The PDK used here is ASAP7 with modified .lib files: the timing, capacitance and power values were changed, while the .lef, .gds and wire RC files are unchanged. All results below are for the modified .lib, and differ from what the original PDK gives.

==> src/rtl/uart_tx_fifo.sv <==
// uart_tx_fifo: 8N1 UART transmitter (LSB first) fed by a small byte FIFO.
// Bytes are queued through a valid/ready handshake and sent back-to-back
// with no idle gap between frames.
// Optional macro UART_TX_PARITY_EN inserts a parity bit (even, or odd when
// ODD_PARITY=1) between the data bits and the stop bit.
module uart_tx_fifo #(
  parameter int CLKS_PER_BIT = 2604,
  parameter int FIFO_DEPTH   = 4,
  parameter int ODD_PARITY   = 0
) (
  input  logic                             clk,
  input  logic                             reset,
  input  logic [7:0]                       tx_data,
  input  logic                             tx_valid,
  output logic                             tx_ready,
  output logic                             tx,
  output logic                             busy,
  output logic [$clog2(FIFO_DEPTH+1)-1:0]  fifo_count
);

  localparam int BW = $clog2(CLKS_PER_BIT);
  localparam int PW = $clog2(FIFO_DEPTH);
  localparam int CW = $clog2(FIFO_DEPTH + 1);
  localparam logic [BW-1:0] BAUD_LAST  = BW'(CLKS_PER_BIT - 1);
  localparam logic [CW-1:0] COUNT_FULL = CW'(FIFO_DEPTH);

  typedef enum logic [2:0] {
    S_IDLE,
    S_START,
    S_DATA,
`ifdef UART_TX_PARITY_EN
    S_PARITY,
`endif
    S_STOP
  } state_t;

  state_t          r_state;
  state_t          w_nextState;
  logic [7:0]      r_mem [FIFO_DEPTH];
  logic [PW-1:0]   r_wrPtr;
  logic [PW-1:0]   r_rdPtr;
  logic [CW-1:0]   r_count;
  logic [BW-1:0]   r_baud;
  logic [2:0]      r_bitIdx;
  logic [2:0]      w_bitIdxNext;
  logic [7:0]      r_shift;
  logic            r_tx;
  logic            w_txNext;
  logic            w_push;
  logic            w_pop;
  logic            w_empty;
  logic            w_bitDone;
`ifdef UART_TX_PARITY_EN
  logic            w_parity;
`endif

  assign w_empty      = (r_count == '0);
  assign tx_ready     = (r_count != COUNT_FULL);
  assign w_push       = tx_valid && tx_ready;
  assign w_bitDone    = (r_baud == BAUD_LAST);
  assign w_bitIdxNext = r_bitIdx + 3'd1;
`ifdef UART_TX_PARITY_EN
  assign w_parity     = (^r_shift) ^ (ODD_PARITY != 0);
`endif

  assign tx         = r_tx;
  assign busy       = (r_state != S_IDLE) || !w_empty;
  assign fifo_count = r_count;

  // FIFO storage: written at the tail on every accepted byte
  always_ff @(posedge clk) begin
    if (w_push) begin
      r_mem[r_wrPtr] <= tx_data;
    end
  end

  // FIFO pointers and occupancy; push and pop together leave the count alone
  always_ff @(posedge clk) begin
    if (!reset) begin
      r_wrPtr <= '0;
      r_rdPtr <= '0;
      r_count <= '0;
    end else begin
      if (w_push) begin
        r_wrPtr <= r_wrPtr + PW'(1);
      end
      if (w_pop) begin
        r_rdPtr <= r_rdPtr + PW'(1);
      end
      if (w_push && !w_pop) begin
        r_count <= r_count + CW'(1);
      end else if (!w_push && w_pop) begin
        r_count <= r_count - CW'(1);
      end
    end
  end

  // Next state, next line level and pop decision; the line is registered so
  // it is computed here from where the FSM is going next
  always_comb begin
    w_nextState = r_state;
    w_txNext    = 1'b1;
    w_pop       = 1'b0;
    case (r_state)
      S_IDLE: begin
        if (!w_empty) begin
          w_pop       = 1'b1;
          w_nextState = S_START;
          w_txNext    = 1'b0;
        end
      end
      S_START: begin
        if (w_bitDone) begin
          w_nextState = S_DATA;
          w_txNext    = r_shift[0];
        end else begin
          w_txNext    = 1'b0;
        end
      end
      S_DATA: begin
        if (w_bitDone) begin
          if (r_bitIdx == 3'd7) begin
`ifdef UART_TX_PARITY_EN
            w_nextState = S_PARITY;
            w_txNext    = w_parity;
`else
            w_nextState = S_STOP;
            w_txNext    = 1'b1;
`endif
          end else begin
            w_txNext    = r_shift[w_bitIdxNext];
          end
        end else begin
          w_txNext      = r_shift[r_bitIdx];
        end
      end
`ifdef UART_TX_PARITY_EN
      S_PARITY: begin
        if (w_bitDone) begin
          w_nextState = S_STOP;
          w_txNext    = 1'b1;
        end else begin
          w_txNext    = w_parity;
        end
      end
`endif
      S_STOP: begin
        if (w_bitDone) begin
          if (!w_empty) begin
            w_pop       = 1'b1;
            w_nextState = S_START;
            w_txNext    = 1'b0;
          end else begin
            w_nextState = S_IDLE;
          end
        end
      end
      default: begin
        w_nextState = S_IDLE;
      end
    endcase
  end

  // State, line, shift register, baud and bit counters
  always_ff @(posedge clk) begin
    if (!reset) begin
      r_state  <= S_IDLE;
      r_tx     <= 1'b1;
      r_shift  <= '0;
      r_baud   <= '0;
      r_bitIdx <= '0;
    end else begin
      r_state <= w_nextState;
      r_tx    <= w_txNext;
      if (w_pop) begin
        r_shift <= r_mem[r_rdPtr];
      end
      if ((r_state == S_IDLE) || w_bitDone) begin
        r_baud <= '0;
      end else begin
        r_baud <= r_baud + BW'(1);
      end
      if ((r_state == S_DATA) && w_bitDone) begin
        r_bitIdx <= w_bitIdxNext;
      end
    end
  end

endmodule

==> config.mk <==
export PLATFORM = asap7
export DESIGN_NAME = uart_tx_fifo
export DESIGN_NICKNAME = d
export VERILOG_FILES = /design/src/rtl/uart_tx_fifo.sv
export SDC_FILE = /design/constraint.sdc
export NUM_CORES = 1
export LEC_CHECK = 0
export BUFFER_PORTS_ARGS = -buffer_cell BUFx4_ASAP7_75t_R
export CORE_ASPECT_RATIO = 1.75
export CORE_MARGIN = 0.5
export CORE_UTILIZATION = 40
export CORNER = TC
export CTS_BUF_LIST = BUFx16f_ASAP7_75t_R
export DETAILED_ROUTE_END_ITERATION = 6
export PLACE_DENSITY = 0.67
export SYNTH_ARGS = -nofsm -noshare
export SYNTH_HDL_FRONTEND = slang
export SYNTH_SLANG_ARGS = --single-unit
export TC_NLDM_LIB_FILES = /design/modified/asap7sc7p5t_AO_RVT_TT_nldm_211120.lib /design/modified/asap7sc7p5t_INVBUF_RVT_TT_nldm_220122.lib /design/modified/asap7sc7p5t_OA_RVT_TT_nldm_211120.lib /design/modified/asap7sc7p5t_SIMPLE_RVT_TT_nldm_211120.lib /design/modified/asap7sc7p5t_SEQ_RVT_TT_nldm_220123.lib
==> constraint.sdc <==
# times in ps, capacitances in fF
create_clock -name clk -period 260 [get_ports clk]
set_input_delay 52 -clock clk [delete_from_list [all_inputs] [get_ports clk]]
set_output_delay 52 -clock clk [all_outputs]
set_load 0.5 [all_outputs]
==> asap7_excerpts/config.mk <==
# Some lines of asap7/config.mk
# A value set with ?= is a default, which the design's own settings replace.
export DONT_USE_CELLS          = *x1p*_ASAP7* *xp*_ASAP7*
export DONT_USE_CELLS          += SDF* ICG*
export IO_PLACER_H             ?= M4
export IO_PLACER_V             ?= M5
export MIN_ROUTING_LAYER       ?= M2
export MIN_CLK_ROUTING_LAYER   ?= M4
export MAX_ROUTING_LAYER       ?= M7
==> asap7_excerpts/tech.lef <==
# Some lines of asap7/lef/asap7_tech_1x_201209.lef
LAYER M1
  TYPE ROUTING ;
  DIRECTION VERTICAL ;
  PITCH 0.036 ;
  WIDTH 0.018 ;
END M1
LAYER M2
  TYPE ROUTING ;
  DIRECTION HORIZONTAL ;
  WIDTH 0.018 ;
  PITCH 0.045 0.036 ;
END M2
LAYER M3
  TYPE ROUTING ;
  DIRECTION VERTICAL ;
  PITCH 0.036 ;
  WIDTH 0.018 ;
END M3
LAYER M4
  TYPE ROUTING ;
  DIRECTION HORIZONTAL ;
  PITCH 0.048 ;
  WIDTH 0.024 ;
END M4
LAYER M5
  TYPE ROUTING ;
  DIRECTION VERTICAL ;
  PITCH 0.048 ;
  WIDTH 0.024 ;
END M5
LAYER M6
  TYPE ROUTING ;
  DIRECTION HORIZONTAL ;
  PITCH 0.064 ;
  WIDTH 0.032 ;
END M6
LAYER M7
  TYPE ROUTING ;
  DIRECTION VERTICAL ;
  PITCH 0.064 ;
  WIDTH 0.032 ;
  TYPE ROUTING ;
  DIRECTION VERTICAL ;
END M7
# Some lines of asap7/lef/asap7sc7p5t_28_R_1x_220121a.lef
SITE asap7sc7p5t
  CLASS CORE ;
  SIZE 0.054 BY 0.270 ;
END asap7sc7p5t
==> asap7_excerpts/setRC.tcl <==
# Some lines of asap7/setRC.tcl
# Resistance in kohm and capacitance in fF, per um of wire. Final timing uses extracted values instead.
set_layer_rc -layer M2 -resistance 4.62311E-02 -capacitance 1.84542E-01
set_layer_rc -layer M3 -resistance 3.63251E-02 -capacitance 1.53955E-01
set_layer_rc -layer M4 -resistance 2.03083E-02 -capacitance 1.89434E-01
set_layer_rc -layer M5 -resistance 1.93005E-02 -capacitance 1.71593E-01
set_layer_rc -layer M6 -resistance 1.18619E-02 -capacitance 1.76146E-01
set_layer_rc -layer M7 -resistance 1.25311E-02 -capacitance 1.47030E-01
set_wire_rc -signal -resistance 3.23151E-02 -capacitance 1.73323E-01
set_wire_rc -clock -resistance 5.13971E-02 -capacitance 1.44549E-01
==> asap7_excerpts/modified/cells.lib <==
/* modified .lib (not the original values) */
/* An excerpt, not the whole library; the values are the modified ones that the flow read. It holds,
   for a selection of cell families, the type with the most total area after synthesis of run 1.
   Some cells of the worst setup path after layout of run 1 are included. Some of that path's arcs
   have their delay table, with only the index points near the path's slews and loads. Of an arc's
   conditions, only those that set its delay on the path are kept. Further tables are examples, with
   their first few index points only. All files have the units and conditions of the first. Other
   cells, attributes and tables are omitted. */
/* /design/modified/asap7sc7p5t_AO_RVT_TT_nldm_211120.lib (modified) */
library (asap7sc7p5t_AO_RVT_TT_nldm_211120) {
  delay_model : table_lookup;
  capacitive_load_unit (1,ff);
  leakage_power_unit : "1pW";
  time_unit : "1ps";
  voltage_unit : "1V";
  nom_voltage : 0.7;
  lu_table_template (delay_template_7x7_x1) {
    variable_1 : input_net_transition;
    variable_2 : total_output_net_capacitance;
  }
  power_lut_template (power_template_7x7_x1) {
    variable_1 : input_transition_time;
    variable_2 : total_output_net_capacitance;
  }
  cell (AO21x1_ASAP7_75t_R) {
    area : 0.08748;
    leakage_power () {
      value : 58.2398;
    }
    pin (Y) {
      direction : output;
      function : "(A1 * A2) + (B)";
      max_capacitance : 46.08;
      timing () {
        related_pin : "A1";
        timing_sense : positive_unate;
        timing_type : combinational;
        cell_rise (delay_template_7x7_x1) {
          index_1 ("5, 10, 20");
          index_2 ("0.72, 1.44");
          values ( \
            "14.9774, 17.917", \
            "15.9726, 18.9108", \
            "17.8006, 20.742" \
          );
        }
      }
      internal_power () {
        related_pin : "B";
        when : "(!A1 * !A2)";
        rise_power (power_template_7x7_x1) {
          index_1 ("5, 10");
          index_2 ("0.72, 1.44, 2.88");
          values ( \
            "0.110168, 0.114587, 0.118205", \
            "0.105634, 0.109803, 0.113554" \
          );
        }
      }
    }
    pin (A1) {
      direction : input;
      capacitance : 0.633868;
    }
    pin (A2) {
      direction : input;
      capacitance : 0.649823;
    }
    pin (B) {
      direction : input;
      capacitance : 0.65064;
    }
  }
}
/* /design/modified/asap7sc7p5t_INVBUF_RVT_TT_nldm_220122.lib (modified) */
library (asap7sc7p5t_INVBUF_RVT_TT_nldm_211120) {
  lu_table_template (delay_template_7x7_x1) {
    variable_1 : input_net_transition;
    variable_2 : total_output_net_capacitance;
  }
  cell (BUFx2_ASAP7_75t_R) {
    area : 0.0729;
    leakage_power () {
      value : 92.7697;
    }
    pin (Y) {
      direction : output;
      function : "A";
      max_capacitance : 92.16;
      timing () {
        related_pin : "A";
        timing_sense : positive_unate;
        timing_type : combinational;
        cell_rise (delay_template_7x7_x1) {
          index_1 ("5, 10, 20");
          index_2 ("1.44, 2.88, 5.76");
          values ( \
            "20.2241, 24.1837, 31.319", \
            "22.3471, 26.2235, 33.4895", \
            "26.2051, 30.1077, 37.2114" \
          );
        }
      }
    }
    pin (A) {
      direction : input;
      capacitance : 0.625106;
    }
  }
  cell (INVx1_ASAP7_75t_R) {
    area : 0.04374;
    leakage_power () {
      value : 28.6489;
    }
    pin (Y) {
      direction : output;
      function : "!A";
      max_capacitance : 46.08;
      timing () {
        related_pin : "A";
        timing_sense : negative_unate;
        timing_type : combinational;
        cell_rise (delay_template_7x7_x1) {
          index_1 ("5, 10");
          index_2 ("0.72, 1.44, 2.88");
          values ( \
            "7.94322, 11.3174, 17.9118", \
            "10.0043, 13.3583, 19.9098" \
          );
        }
      }
    }
    pin (A) {
      direction : input;
      capacitance : 0.526939;
    }
  }
}
/* /design/modified/asap7sc7p5t_OA_RVT_TT_nldm_211120.lib (modified) */
library (asap7sc7p5t_OA_RVT_TT_nldm_211120) {
  lu_table_template (delay_template_7x7_x1) {
    variable_1 : input_net_transition;
    variable_2 : total_output_net_capacitance;
  }
  cell (OA211x2_ASAP7_75t_R) {
    area : 0.11664;
    leakage_power () {
      value : 109.328;
    }
    pin (Y) {
      direction : output;
      function : "(A1 * B * C) + (A2 * B * C)";
      max_capacitance : 92.16;
      timing () {
        related_pin : "A1";
        timing_sense : positive_unate;
        timing_type : combinational;
        cell_rise (delay_template_7x7_x1) {
          index_1 ("5, 10, 20");
          index_2 ("1.44, 2.88, 5.76");
          values ( \
            "22.6628, 26.2695, 32.2912", \
            "23.8766, 27.4878, 33.5024", \
            "26.5429, 30.1411, 36.1379" \
          );
        }
      }
    }
    pin (A1) {
      direction : input;
      capacitance : 0.463687;
    }
    pin (A2) {
      direction : input;
      capacitance : 0.491063;
    }
    pin (B) {
      direction : input;
      capacitance : 0.374121;
    }
    pin (C) {
      direction : input;
      capacitance : 0.384231;
    }
  }
}
/* /design/modified/asap7sc7p5t_SIMPLE_RVT_TT_nldm_211120.lib (modified) */
library (asap7sc7p5t_SIMPLE_RVT_TT_nldm_211120) {
  lu_table_template (delay_template_7x7_x1) {
    variable_1 : input_net_transition;
    variable_2 : total_output_net_capacitance;
  }
  power_lut_template (power_template_7x7_x1) {
    variable_1 : input_transition_time;
    variable_2 : total_output_net_capacitance;
  }
  cell (AND2x4_ASAP7_75t_R) {
    area : 0.1458;
    pin (Y) {
      direction : output;
      function : "(A * B)";
      max_capacitance : 184.32;
      timing () {
        related_pin : "B";
        timing_sense : positive_unate;
        timing_type : combinational;
        cell_rise (delay_template_7x7_x1) {
          index_1 ("5, 10");
          index_2 ("2.88, 5.76");
          values ( \
            "23.5313, 28.0579", \
            "25.4254, 29.9365" \
          );
        }
      }
    }
    pin (A) {
      direction : input;
      capacitance : 1.1967;
    }
    pin (B) {
      direction : input;
      capacitance : 1.15411;
    }
  }
  cell (AND3x1_ASAP7_75t_R) {
    area : 0.08748;
    leakage_power () {
      value : 76.5776;
    }
    pin (Y) {
      direction : output;
      function : "(A * B * C)";
      max_capacitance : 46.08;
    }
    pin (A) {
      direction : input;
      capacitance : 0.690013;
    }
    pin (B) {
      direction : input;
      capacitance : 0.647028;
    }
    pin (C) {
      direction : input;
      capacitance : 0.646179;
    }
  }
  cell (NAND2x1_ASAP7_75t_R) {
    area : 0.08748;
    leakage_power () {
      value : 41.9683;
    }
    pin (Y) {
      direction : output;
      function : "(!A) + (!B)";
      max_capacitance : 46.08;
      timing () {
        related_pin : "A";
        timing_sense : negative_unate;
        timing_type : combinational;
        cell_rise (delay_template_7x7_x1) {
          index_1 ("5, 10");
          index_2 ("0.72, 1.44");
          values ( \
            "10.4809, 13.4747", \
            "12.2134, 15.3055" \
          );
        }
      }
    }
    pin (A) {
      direction : input;
      capacitance : 0.802048;
    }
    pin (B) {
      direction : input;
      capacitance : 0.802168;
    }
  }
  cell (NOR2x1_ASAP7_75t_R) {
    area : 0.08748;
    leakage_power () {
      value : 55.8027;
    }
    pin (Y) {
      direction : output;
      function : "(!A * !B)";
      max_capacitance : 46.08;
      timing () {
        related_pin : "A";
        timing_sense : negative_unate;
        timing_type : combinational;
        cell_rise (delay_template_7x7_x1) {
          index_1 ("5, 10");
          index_2 ("0.72, 1.44, 2.88");
          values ( \
            "7.97669, 10.388, 15.1384", \
            "9.26898, 11.6994, 16.4744" \
          );
        }
      }
      internal_power () {
        related_pin : "B";
        rise_power (power_template_7x7_x1) {
          index_1 ("5, 10, 20");
          index_2 ("0.72, 1.44");
          values ( \
            "0.184746, 0.188366", \
            "0.178889, 0.18446", \
            "0.174867, 0.177836" \
          );
        }
      }
    }
    pin (A) {
      direction : input;
      capacitance : 1.08147;
    }
    pin (B) {
      direction : input;
      capacitance : 1.09855;
    }
  }
  cell (OR3x1_ASAP7_75t_R) {
    area : 0.08748;
    leakage_power () {
      value : 53.3447;
    }
    pin (Y) {
      direction : output;
      function : "(A) + (B) + (C)";
      max_capacitance : 46.08;
      timing () {
        related_pin : "A";
        timing_sense : positive_unate;
        timing_type : combinational;
        cell_fall (delay_template_7x7_x1) {
          index_1 ("20, 40");
          index_2 ("1.44, 2.88, 5.76, 11.52");
          values ( \
            "27.2592, 32.1085, 40.562, 56.2635", \
            "31.8129, 36.7146, 45.1453, 60.8729" \
          );
        }
      }
      timing () {
        related_pin : "B";
        timing_sense : positive_unate;
        timing_type : combinational;
        cell_fall (delay_template_7x7_x1) {
          index_1 ("20, 40, 80");
          index_2 ("1.44, 2.88, 5.76, 11.52");
          values ( \
            "28.3336, 33.1998, 41.6413, 57.3306", \
            "32.0433, 36.9494, 45.4184, 61.0996", \
            "37.7259, 42.8045, 51.5241, 67.4016" \
          );
        }
      }
    }
    pin (A) {
      direction : input;
      capacitance : 0.697981;
    }
    pin (B) {
      direction : input;
      capacitance : 0.652613;
    }
    pin (C) {
      direction : input;
      capacitance : 0.652951;
    }
  }
  cell (OR5x1_ASAP7_75t_R) {
    area : 0.11664;
    pin (Y) {
      direction : output;
      function : "(A) + (B) + (C) + (D) + (E)";
      max_capacitance : 46.08;
      timing () {
        related_pin : "D";
        timing_sense : positive_unate;
        timing_type : combinational;
        cell_fall (delay_template_7x7_x1) {
          index_1 ("20, 40");
          index_2 ("1.44, 2.88, 5.76, 11.52");
          values ( \
            "42.9455, 48.9142, 58.6378, 75.4872", \
            "45.8668, 51.8179, 61.5427, 78.4026" \
          );
        }
      }
    }
    pin (A) {
      direction : input;
      capacitance : 0.60966;
    }
    pin (B) {
      direction : input;
      capacitance : 0.554207;
    }
    pin (C) {
      direction : input;
      capacitance : 0.552247;
    }
    pin (D) {
      direction : input;
      capacitance : 0.55299;
    }
    pin (E) {
      direction : input;
      capacitance : 0.597014;
    }
  }
  cell (XNOR2x2_ASAP7_75t_R) {
    area : 0.16038;
    leakage_power () {
      value : 146.653;
    }
    pin (Y) {
      direction : output;
      function : "(A * B) + (!A * !B)";
      max_capacitance : 92.16;
      timing () {
        related_pin : "B";
        timing_sense : negative_unate;
        timing_type : combinational;
        when : "!A";
        cell_rise (delay_template_7x7_x1) {
          index_1 ("10, 20");
          index_2 ("1.44, 2.88, 5.76");
          values ( \
            "23.4925, 26.0841, 30.8303", \
            "25.8505, 28.4616, 33.209" \
          );
        }
      }
    }
    pin (A) {
      direction : input;
      capacitance : 0.972655;
    }
    pin (B) {
      direction : input;
      capacitance : 0.940348;
    }
  }
}
/* /design/modified/asap7sc7p5t_SEQ_RVT_TT_nldm_220123.lib (modified) */
library (asap7sc7p5t_SEQ_RVT_TT_nldm_220123) {
  lu_table_template (delay_template_7x7) {
    variable_1 : input_net_transition;
    variable_2 : total_output_net_capacitance;
  }
  power_lut_template (passive_power_template_7x1) {
    variable_1 : input_transition_time;
  }
  cell (DFFHQNx1_ASAP7_75t_R) {
    area : 0.2916;
    leakage_power () {
      value : 128.653;
    }
    pin (QN) {
      direction : output;
      function : "IQN";
      max_capacitance : 46.08;
      timing () {
        related_pin : "CLK";
        timing_sense : non_unate;
        timing_type : rising_edge;
        cell_fall (delay_template_7x7) {
          index_1 ("10, 20");
          index_2 ("1.44, 2.88, 5.76, 11.52");
          values ( \
            "37.7039, 43.6918, 52.6391, 67.4901", \
            "40.0604, 46.0471, 54.9966, 69.8528" \
          );
        }
      }
    }
    pin (CLK) {
      direction : input;
      capacitance : 0.555441;
      internal_power () {
        when : "(!D * !QN)";
        fall_power (passive_power_template_7x1) {
          index_1 ("5, 10");
          values ( \
            "0.556622, 0.553293" \
          );
        }
      }
    }
    pin (D) {
      direction : input;
      capacitance : 0.653822;
    }
    ff (IQN,IQNN) {
      clocked_on : "CLK";
      next_state : "!D";
    }
  }
}
# results with the modified .lib
# After elaboration in Yosys (flattened, before gate mapping)

Memory sizes are Yosys's and may differ from the RTL's. A register that Yosys moved wholly into a read port is not among the register bits.
Index checks and enable logic that the tools add are counted.

Input bits: 11
Register bits: 26
Memories kept: 1
RAM bits: 32
Output and inout bits: 6

Equal/unequal tests: 11
Muxes and demuxes: 24
Reduce and logical (&&, ||, !) cells: 16
Add/subtract/negate cells: 6
$lt $le $gt $ge: 2
Bitwise logic cells: 1

Memory list:

| name  | words | width | rd ports | clocked after Yosys merged registers in | wr ports | RTL line | text |
|---|---|---|---|---|---|---|---|
| r_mem | 4     | 8     | 1        | 1                                       | 1        | 39       | `logic [7:0] r_mem [FIFO_DEPTH];` |

Operator list:

| operator              | number |
|---|---|
| $mux 3                | 7 |
| $add 12x1->12 const B | 1 |
| $eq 12x12->1 const B  | 1 |
| $mux 1                | 12 |
| $pmux 3 s4            | 1 |
| $ne 2x2->1 const B    | 5 |
| $lt 3x4->1 const B    | 2 |
| $add 3x1->3 const B   | 2 |
| $bmux 1 s3            | 2 |
| $eq 3x2->1 const B    | 2 |
| $logic_not 3->1       | 2 |
| $reduce_and 5->1      | 1 |
| $add 2x1->2 const B   | 2 |
| $logic_and 1x1->1     | 4 |
| $logic_not 1->1       | 4 |
| $pmux 1 s4            | 1 |
| $eq 3x1->1 const B    | 1 |
| $eq 3x3->1 const B    | 1 |
| $ne 3x3->1 const B    | 1 |
| $reduce_bool 3->1     | 1 |
| $sub 3x1->3 const B   | 1 |
| $logic_or 1x1->1      | 2 |
| $pmux 1 s2            | 1 |
| $reduce_bool 2->1     | 1 |
| 2 further kinds       | 2 |

# Logic depth before layout (Yosys ltp)

Gate-level depths: netlist of run 1.

Depth after elaboration: 7
Mapped depth: 9
Mapped depth without buffers: 6

# Least setup slack after synthesis of run 1

Ideal clock, no wire load.

Kind: register to register
From: register r_state[1]
To: register r_shift[1], read port of r_mem
Path buffers: 3
Cell stages (with the launch flop): 10
Library setup time: 14.9 ps
Path slack: -27.7 ps
Clock period less this slack: 287.7 ps
Data arrival time: 272.8 ps
Cell sequence: DFFHQNx1 > BUFx6f > NOR2x2 > AND5x1 > AO32x1 > BUFx6f > NAND2x2 > BUFx6f > NAND2x1 > AND3x2

Longest elaborated chain between the ends: 2

RTL lines:

| element                                              | RTL line | text |
|---|---|---|
| from (decl)                                          | 37       | `state_t r_state;` |
| from (signal assigned)                               | 173      | `r_state <= w_nextState;` |
| $eq 3x2->1 / $logic_not 3->1 (equally long branches) | 104      | `case (r_state)` |
| $pmux 1 s2 (*)                                       | 104      |  |
| to (decl)                                            | 46       | `logic [7:0] r_shift;` |

Every way passes the cells marked *; elsewhere a longest branch is shown, timed or not.
A chain may end at the register's enable or synchronous reset.

# Worst setup path in the final report of run 1

From: register r_baud[3]
To: register r_baud[11]

Longest elaborated chain between the ends: 3

RTL lines:

| element                                                               | RTL line | text |
|---|---|---|
| from (decl)                                                           | 43       | `logic [BW-1:0] r_baud;` |
| from (signal assigned)                                                | 181      | `r_baud <= r_baud + BW'(1);` |
| parallel branches: the longest is 3 deep, another holds $add 12x1->12 | --       |  |

Several ways; the timed one is not identified.

# The excerpt's cells in the synthesized netlist of run 1

Cells by type:

| cell type                     | number | total area (um^2) |
|---|---|---|
| DFFHQNx1                      | 65     | 18.954 |
| AO21x1                        | 52     | 4.549 |
| NOR2x1                        | 46     | 4.024 |
| NAND2x1                       | 32     | 2.799 |
| OA211x2                       | 22     | 2.566 |
| AND3x1                        | 21     | 1.837 |
| INVx1                         | 37     | 1.618 |
| OR3x1                         | 13     | 1.137 |
| XNOR2x2                       | 7      | 1.123 |
| BUFx2                         | 13     | 0.948 |
| AND2x4                        | 1      | 0.146 |
| OR5x1                         | 1      | 0.117 |
| types not in the excerpt (18) | 64     | 6.648 |
| total                         | 374    | 46.466 |

# Slew, load and delay along the final worst setup path of run 1

Extracted parasitics: loads include the wires, and delays are computed at the effective capacitance, not at the whole load.

Kind: register to register
Launch clock arrival: 57.4 ps

Arc by arc:

| cell type | arc       | transitions  | wire delay to the input (ps) | input slew (ps) | load capacitance (fF) | arc delay (ps) | arrival at the output (ps) |
|---|---|---|---|---|---|---|---|
| DFFHQNx1  | CLK -> QN | rise -> fall | 0.0                          | 12.2            | 3.35                  | 45.5           | 102.9 |
| OR5x1     | D -> Y    | fall -> fall | 0.4                          | 28.1            | 3.61                  | 52.3           | 155.6 |
| OR3x1     | A -> Y    | fall -> fall | 0.6                          | 31.1            | 3.15                  | 35.3           | 191.5 |
| OR3x1     | B -> Y    | fall -> fall | 0.4                          | 24.0            | 3.05                  | 34.3           | 226.1 |
| OR3x1     | B -> Y    | fall -> fall | 0.3                          | 23.1            | 1.58                  | 29.4           | 255.8 |
| XNOR2x2   | B -> Y    | fall -> rise | 0.1                          | 14.8            | 1.25                  | 24.2           | 280.1 |
| AND2x4    | B -> Y    | rise -> rise | 0.1                          | 9.1             | 0.76                  | 21.8           | 302.0 |

Data arrival time: 302.1 ps
Required time: 307.7 ps
Path slack: 5.7 ps

# results with the modified .lib
==> results of run 1 <==
-- layer usage --
layer	up-vias	GRT usage [%]
M7	-	0
M6	0	0
M5	0	2.614
M4	19	1.812
M3	90	16.59
M2	1645	13.01
M1	1316	-
-- cell usage in the layout (no fill, tap or decap), types with 7 or more instances in the layout --
cell type  instances
DFFHQNx1          65
AO21x1            52
NOR2x1            46
INVx1             36
NAND2x1           28
BUFx3             23
OA211x2           22
AND3x1            18
BUFx4             16
OR3x1             13
AND2x2             9
BUFx16f            9
BUFx6f             9
XNOR2x2            7
-- final cells by class --
type | instances | area [um2]
inverters | 38 | 1.706
clock buffers | 9 | 2.887
clock inverters | 6 | 0.3937
flip-flops and latches | 65 | 18.95
multi-input cells | 246 | 24.42
repair buffers | 50 | 5.190
well taps | 104 | 3.033
fillers | 599 | 57.14
-- final timing paths --
check | end | slack [ps] | cells after the start
max | r_baud[11] | 6 | 6
max reg2reg | r_baud[11] | 6 | 6
min | r_mem[1][4] | 31 | 2
min reg2reg | r_mem[2][5] | 55 | 2
-- logic make-up (layout without fill, tap and decap cells) --
| family | after synthesis | in the layout | synth area share (%) |
|---|---|---|---|
| AO/OA/AOI/OAI | 92 | 92 | 19.83 |
| XOR/XNOR | 8 | 8 | 2.761 |
| buffers and inverters | 64 | 103 | 8.472 |
| flip-flops | 65 | 65 | 40.79 |
| AND/OR/NAND/NOR | 145 | 146 | 28.15 |
-- sequential cells by signal, summed over array words and instances, names as in the netlist --
signal / cells
r_wrPtr: 2
tx: 1
r_mem: 32
r_state: 2
r_rdPtr: 2
fifo_count: 3
r_bitIdx: 3
r_baud: 12
r_shift: 8
-- stage by stage --
| stage | hold WS, ps | util [%] | setup slack, ps |
|---|---|---|---|
| 2_1_floorplan | 53.20 | - | -16.51 |
| 3_3_place_gp | 54.57 | 45.53 | -12.23 |
| 3_5_place_dp | 54.46 | 45.53 | -14.02 |
| 4_1_cts | 29.89 | 49.33 | 0.2204 |
| 5_1_grt | 28.99 | 49.76 | -1.164 |
| 6_report | 31.22 | 49.76 | 5.671 |
-- power by group through the flow --
stage,registers [W],logic [W],clock network [W]
final,0.000485,0.000474,0.000396
after global routing,0.000491,0.000499,0.000409
after CTS,0.000486,0.000465,0.000399
after detailed placement,0.000497,0.000441,0
after global placement,0.000495,0.000439,0
after floorplan,0.000488,0.000397,0
-- what timing repair did --
action / 4_1_cts / 5_1_grt
gates cloned: 0 / 2
pin swaps: 3 / 5
endpoints found under the setup margin: 14 / 24
gates resized for setup: 7 / 10
setup buffers: 8 / 2
-- worst max-delay path, stage by stage (launching register included) --
cell	delay (ps)
DFFHQNx1	46
OR5x1	52
OR3x1	35
OR3x1	34
OR3x1	29
XNOR2x2	24
AND2x4	22
==> impl_metrics.ini, run 1 <==
[synthesis]
synth_seq_cells = 65
post-synth-top-area-cell = DFFHQNx1
synthArstFlopShare_pct = 0
synthesis.nets = 385
yosys_warnings = 1
netlist_top_cells_area = DFFHQNx1 41%, AO21x1 9.8%, NOR2x1 8.7%, NAND2x1 6.0%, OA211x2 5.5%
synth_seq_area_share_pct = 40.79
synth.distinct_cells = 30
synthesis.area_um2 = 46.47
syn_avg_cell_area_um2 = 0.1242
ys_top_cells_by_count = 65 x DFFHQNx1, 52 x AO21x1, 46 x NOR2x1, 37 x INVx1, 32 x NAND2x1
yosys.area.top_type_share_pct = 40.79
ys.flop_type = DFFHQNx1
synthCells = 374
yosysMostFrequentCell = DFFHQNx1

[flow_run]
drv_cap = 0

[layout]
instances_no_fill = 518
syn_to_final_growth_pct = 21.78
drive_above_1_share_pct = 33.33
n_antenna_cell = 0
layout.nets = 421
final_area_um2 = 56.59

[setup_path]
end_kind = flip-flop
start_kind = flip-flop
crit_start = r_baud[3]
critical_path_class = reg -> reg
rr_startpoint = r_baud[3]
crit_required_ps = 308
path_max_fanout = 4
cp.arrival_ps = 302

[detailed_routing]
vias_per_cell = 5.927
top_layer = M5
wl_per_cell_um = 1.498
drc = 0
wl_m3_um = 439
wl_um = 776
drt_iter0_drc = 71
detailroute.wirelength.m4_um = 30
wirelength_m2_um = 283
ant_nets = 0
firstDrtPassIters = 4
vias = 3070

[grt]
grt_pass1_wl_um = 1283
grt_start_max_net_pins = 19
grt_pass1_vias = 3020
gr-total-overflow = 0
grt_usage_pct = 7.092

[power_and_ir_drop]
p_int_w = 0.0009384
power.share.clock_pct = 29.2
seqPwrFrac_pct = 35.8
power_switching_w = 0.0004176
power_density_mw_per_mm2 = 23960
peakVddDrop_v = 0.005957
swShare_pct = 30.79
p_leak_nw = 32.67
power_frac_comb_pct = 35.0
finalPower_w = 0.001356

[sta]
setup_viol = 0
final.setup_skew_ps = 4.547
max_slew_margin_pct = 73.50
report.final.slew_viol_count = 0
max_freq_mhz = 3932
fin_crit_ps = 254.3
setup_tns_ps = 0
rsz0062_at_grt = yes
finalHoldViolCount = 0
fin_crit_sh_pct = 97.82
worst_slew_pin_slew_ps = 84.81

[die]
dieArea_um2 = 139.6
row_count = 52
die_x_um = 9.147
core-area_um2 = 113.7
ioPinCount = 17
start_util_pct = 40.86
die_height_um = 15.26

[clock_network]
clkSlewWorstSetupHoldPaths_ps = 13
holdBufCountCts = 0
htree_levels = 3
cts.sinks = 65
cts_buffers = 9
clk_latency_ps = 59
cts_tree = built
cts_buffer_depth = 2
cts-root-buf = BUFx16f

[placed_design]
port-buffer-count = 16
gp_congestion = 0.5170
post-place-cells = 493
dpl.hpwl_um = 543.2
place_area_um2 = 51.77

[status]
status = finished clean

[worst_hold_path]
min_path_type = in -> reg
worstHoldStart = tx_data[4]
Note: power is estimated with default switching activity, not from simulation.
==> run 2: changes to the inputs <==
--- a/config.mk
+++ b/config.mk
@@ -13,6 +13,7 @@
 export CTS_BUF_LIST = BUFx16f_ASAP7_75t_R
 export DETAILED_ROUTE_END_ITERATION = 6
 export PLACE_DENSITY = 0.67
+export SETUP_SLACK_MARGIN = 30.0
 export SYNTH_ARGS = -nofsm -noshare
 export SYNTH_HDL_FRONTEND = slang
 export SYNTH_SLANG_ARGS = --single-unit
# results with the modified .lib
==> run 2 against run 1 <==
Against the previous run:
- combinational power rose by 4%
- sequential power about the same
- clock skew is 0.26 ps higher
- first-iteration DRC count is 39% lower
- design area rose by 5.5%
- core utilization up 2.8 points
- via count is 3.3% higher
- register-to-register slack about the same
- hold slack lost 0.64 ps
- critical path depth decreased by 2
- die area did not move
==> impl_metrics.ini, run 2 (same netlist as run 1, synthesis figures left out) <==
[sta]
max_freq_mhz = 3932
report.final.slew_viol_count = 0
finalHoldViolCount = 0
fin_crit_ps = 254.3
rsz0062_at_grt = yes
fin_crit_sh_pct = 97.82
fin_ws_ps = 5.656
max_slew_margin_pct = 75.39
worst_slew_pin_slew_ps = 78.76
final.setup_skew_ps = 4.803
setup_viol = 0
whs_ps = 30.58

[clock_network]
cts_buffers = 9
clk_latency_ps = 59
cts.sinks = 65
cts_buffer_depth = 2
holdBufCountCts = 0
htree_levels = 3
clkSlewWorstSetupHoldPaths_ps = 13
cts-root-buf = BUFx16f
cts_tree = built

[die]
start_util_pct = 40.86
ioPinCount = 17
die_x_um = 9.147
die_height_um = 15.26
core-area_um2 = 113.7
dieArea_um2 = 139.6
row_count = 52

[grt]
gr-total-overflow = 0
use_m2_pct = 13.73
grt_start_max_net_pins = 25
grt_usage_pct = 8.003
busiest_layer = M3
grt_pass1_wl_um = 1413
use_m3_pct = 19.83
use_m4_pct = 1.754
grt_pass1_vias = 3180

[layout]
reg_top3 = r_mem x32, r_baud x12, r_shift x8
seq_area_um2 = 18.95
instances_no_fill = 529
n_antenna_cell = 0
layout.nets = 432
syn_to_final_growth_pct = 28.52
nFillCells = 573
final_common_cell = DFFHQNx1
final_area_um2 = 59.72
multi_input_area_um2 = 25.25
mostFrequentLayoutCells = 65 x DFFHQNx1, 52 x AO21x1, 43 x NOR2x1
drive_above_1_share_pct = 37.41
largest_reg_flops = 32
largest_register = r_mem

[detailed_routing]
drt_iter0_drc = 43
wl_per_cell_um = 1.675
vias = 3170
ant_nets = 0
wl_um = 886
firstDrtPassIters = 3
vias_per_cell = 5.992
drc = 0

[placed_design]
port-buffer-count = 16
place_area_um2 = 52.21
gp_congestion = 0.5185
dpl_worst_slack_ps = -3.833
dpl.hpwl_um = 561.9
post-place-cells = 496

[power_and_ir_drop]
peakVddDrop_v = 0.006977
p_leak_nw = 36.91
power_density_mw_per_mm2 = 24410

[flow_run]
drv_cap = 0

[worst_hold_path]
min_path_type = in -> reg

[setup_path]
crit_required_ps = 208
critical_path_class = reg -> out
end_kind = output port
start_kind = flip-flop
path_max_fanout = 4
cp.arrival_ps = 202

[status]
status = finished clean
-- run 2: critical path, stage by stage, from the launching register on --
cell,delay (ps)
DFFHQNx1,46
AND3x1,40
BUFx3,28
NAND2x2,10
BUFx6f,19
-- run 2: per-stage QoR --
step / TNS, ps / util (%) / total power, W
floorplan: -141.0 / - / 0.0008887
global placement: -1.897 / 45.91 / 0.0009297
detailed placement: -3.833 / 45.91 / 0.0009342
CTS: -1.178 / 51.63 / 0.001455
global route: -2.618 / 52.51 / 0.001502
finish: 0 / 52.51 / 0.001458
-- run 2: worst paths after layout --
kind	start	end	slack, ps	cells past startpoint
worst min register to register	r_mem[0][6]	r_mem[0][6]	55	2
worst max-delay path	fifo_count[1]	busy	6	4
worst min-delay path	tx_data[0]	r_mem[0][0]	31	2
worst max register to register	r_baud[0]	r_baud[11]	7	7
-- run 2: final cells by class --
type                       instances  area share (%)
timing repair buffer              60           11.16
clock buffer                      12           6.445
sequential                        65           31.74
clock inverter                     3          0.3418
tap                              104           5.078
inverter                          38           2.954
multi-input combinational        247           42.29
-- run 2: timing repair --
| item | CTS | global route |
|---|---|---|
| endpoints found under the hold margin | 0 | 0 |
| endpoints found under the setup margin | 49 | 60 |
| resized for setup | 33 | 16 |
| pin swaps | 16 | 7 |
| gates cloned | 4 | 3 |
| setup buffers | 9 | 2 |
-- run 2: report_power, final --
group	switching (W)	internal (W)	total (W)
Clock	0.000156	0.000323	0.000480
Sequential	0.0000629	0.000424	0.000486
Combinational	0.000219	0.000273	0.000491
Total	0.000438	0.00102	0.00146
-- run 2: metal layers --
metal  share of wire (%)  wire (um)
M2                    32        283
M3                    61        544
M4                   3.5         31
M5                   3.0         27
M6                     0          0
M7                     0          0
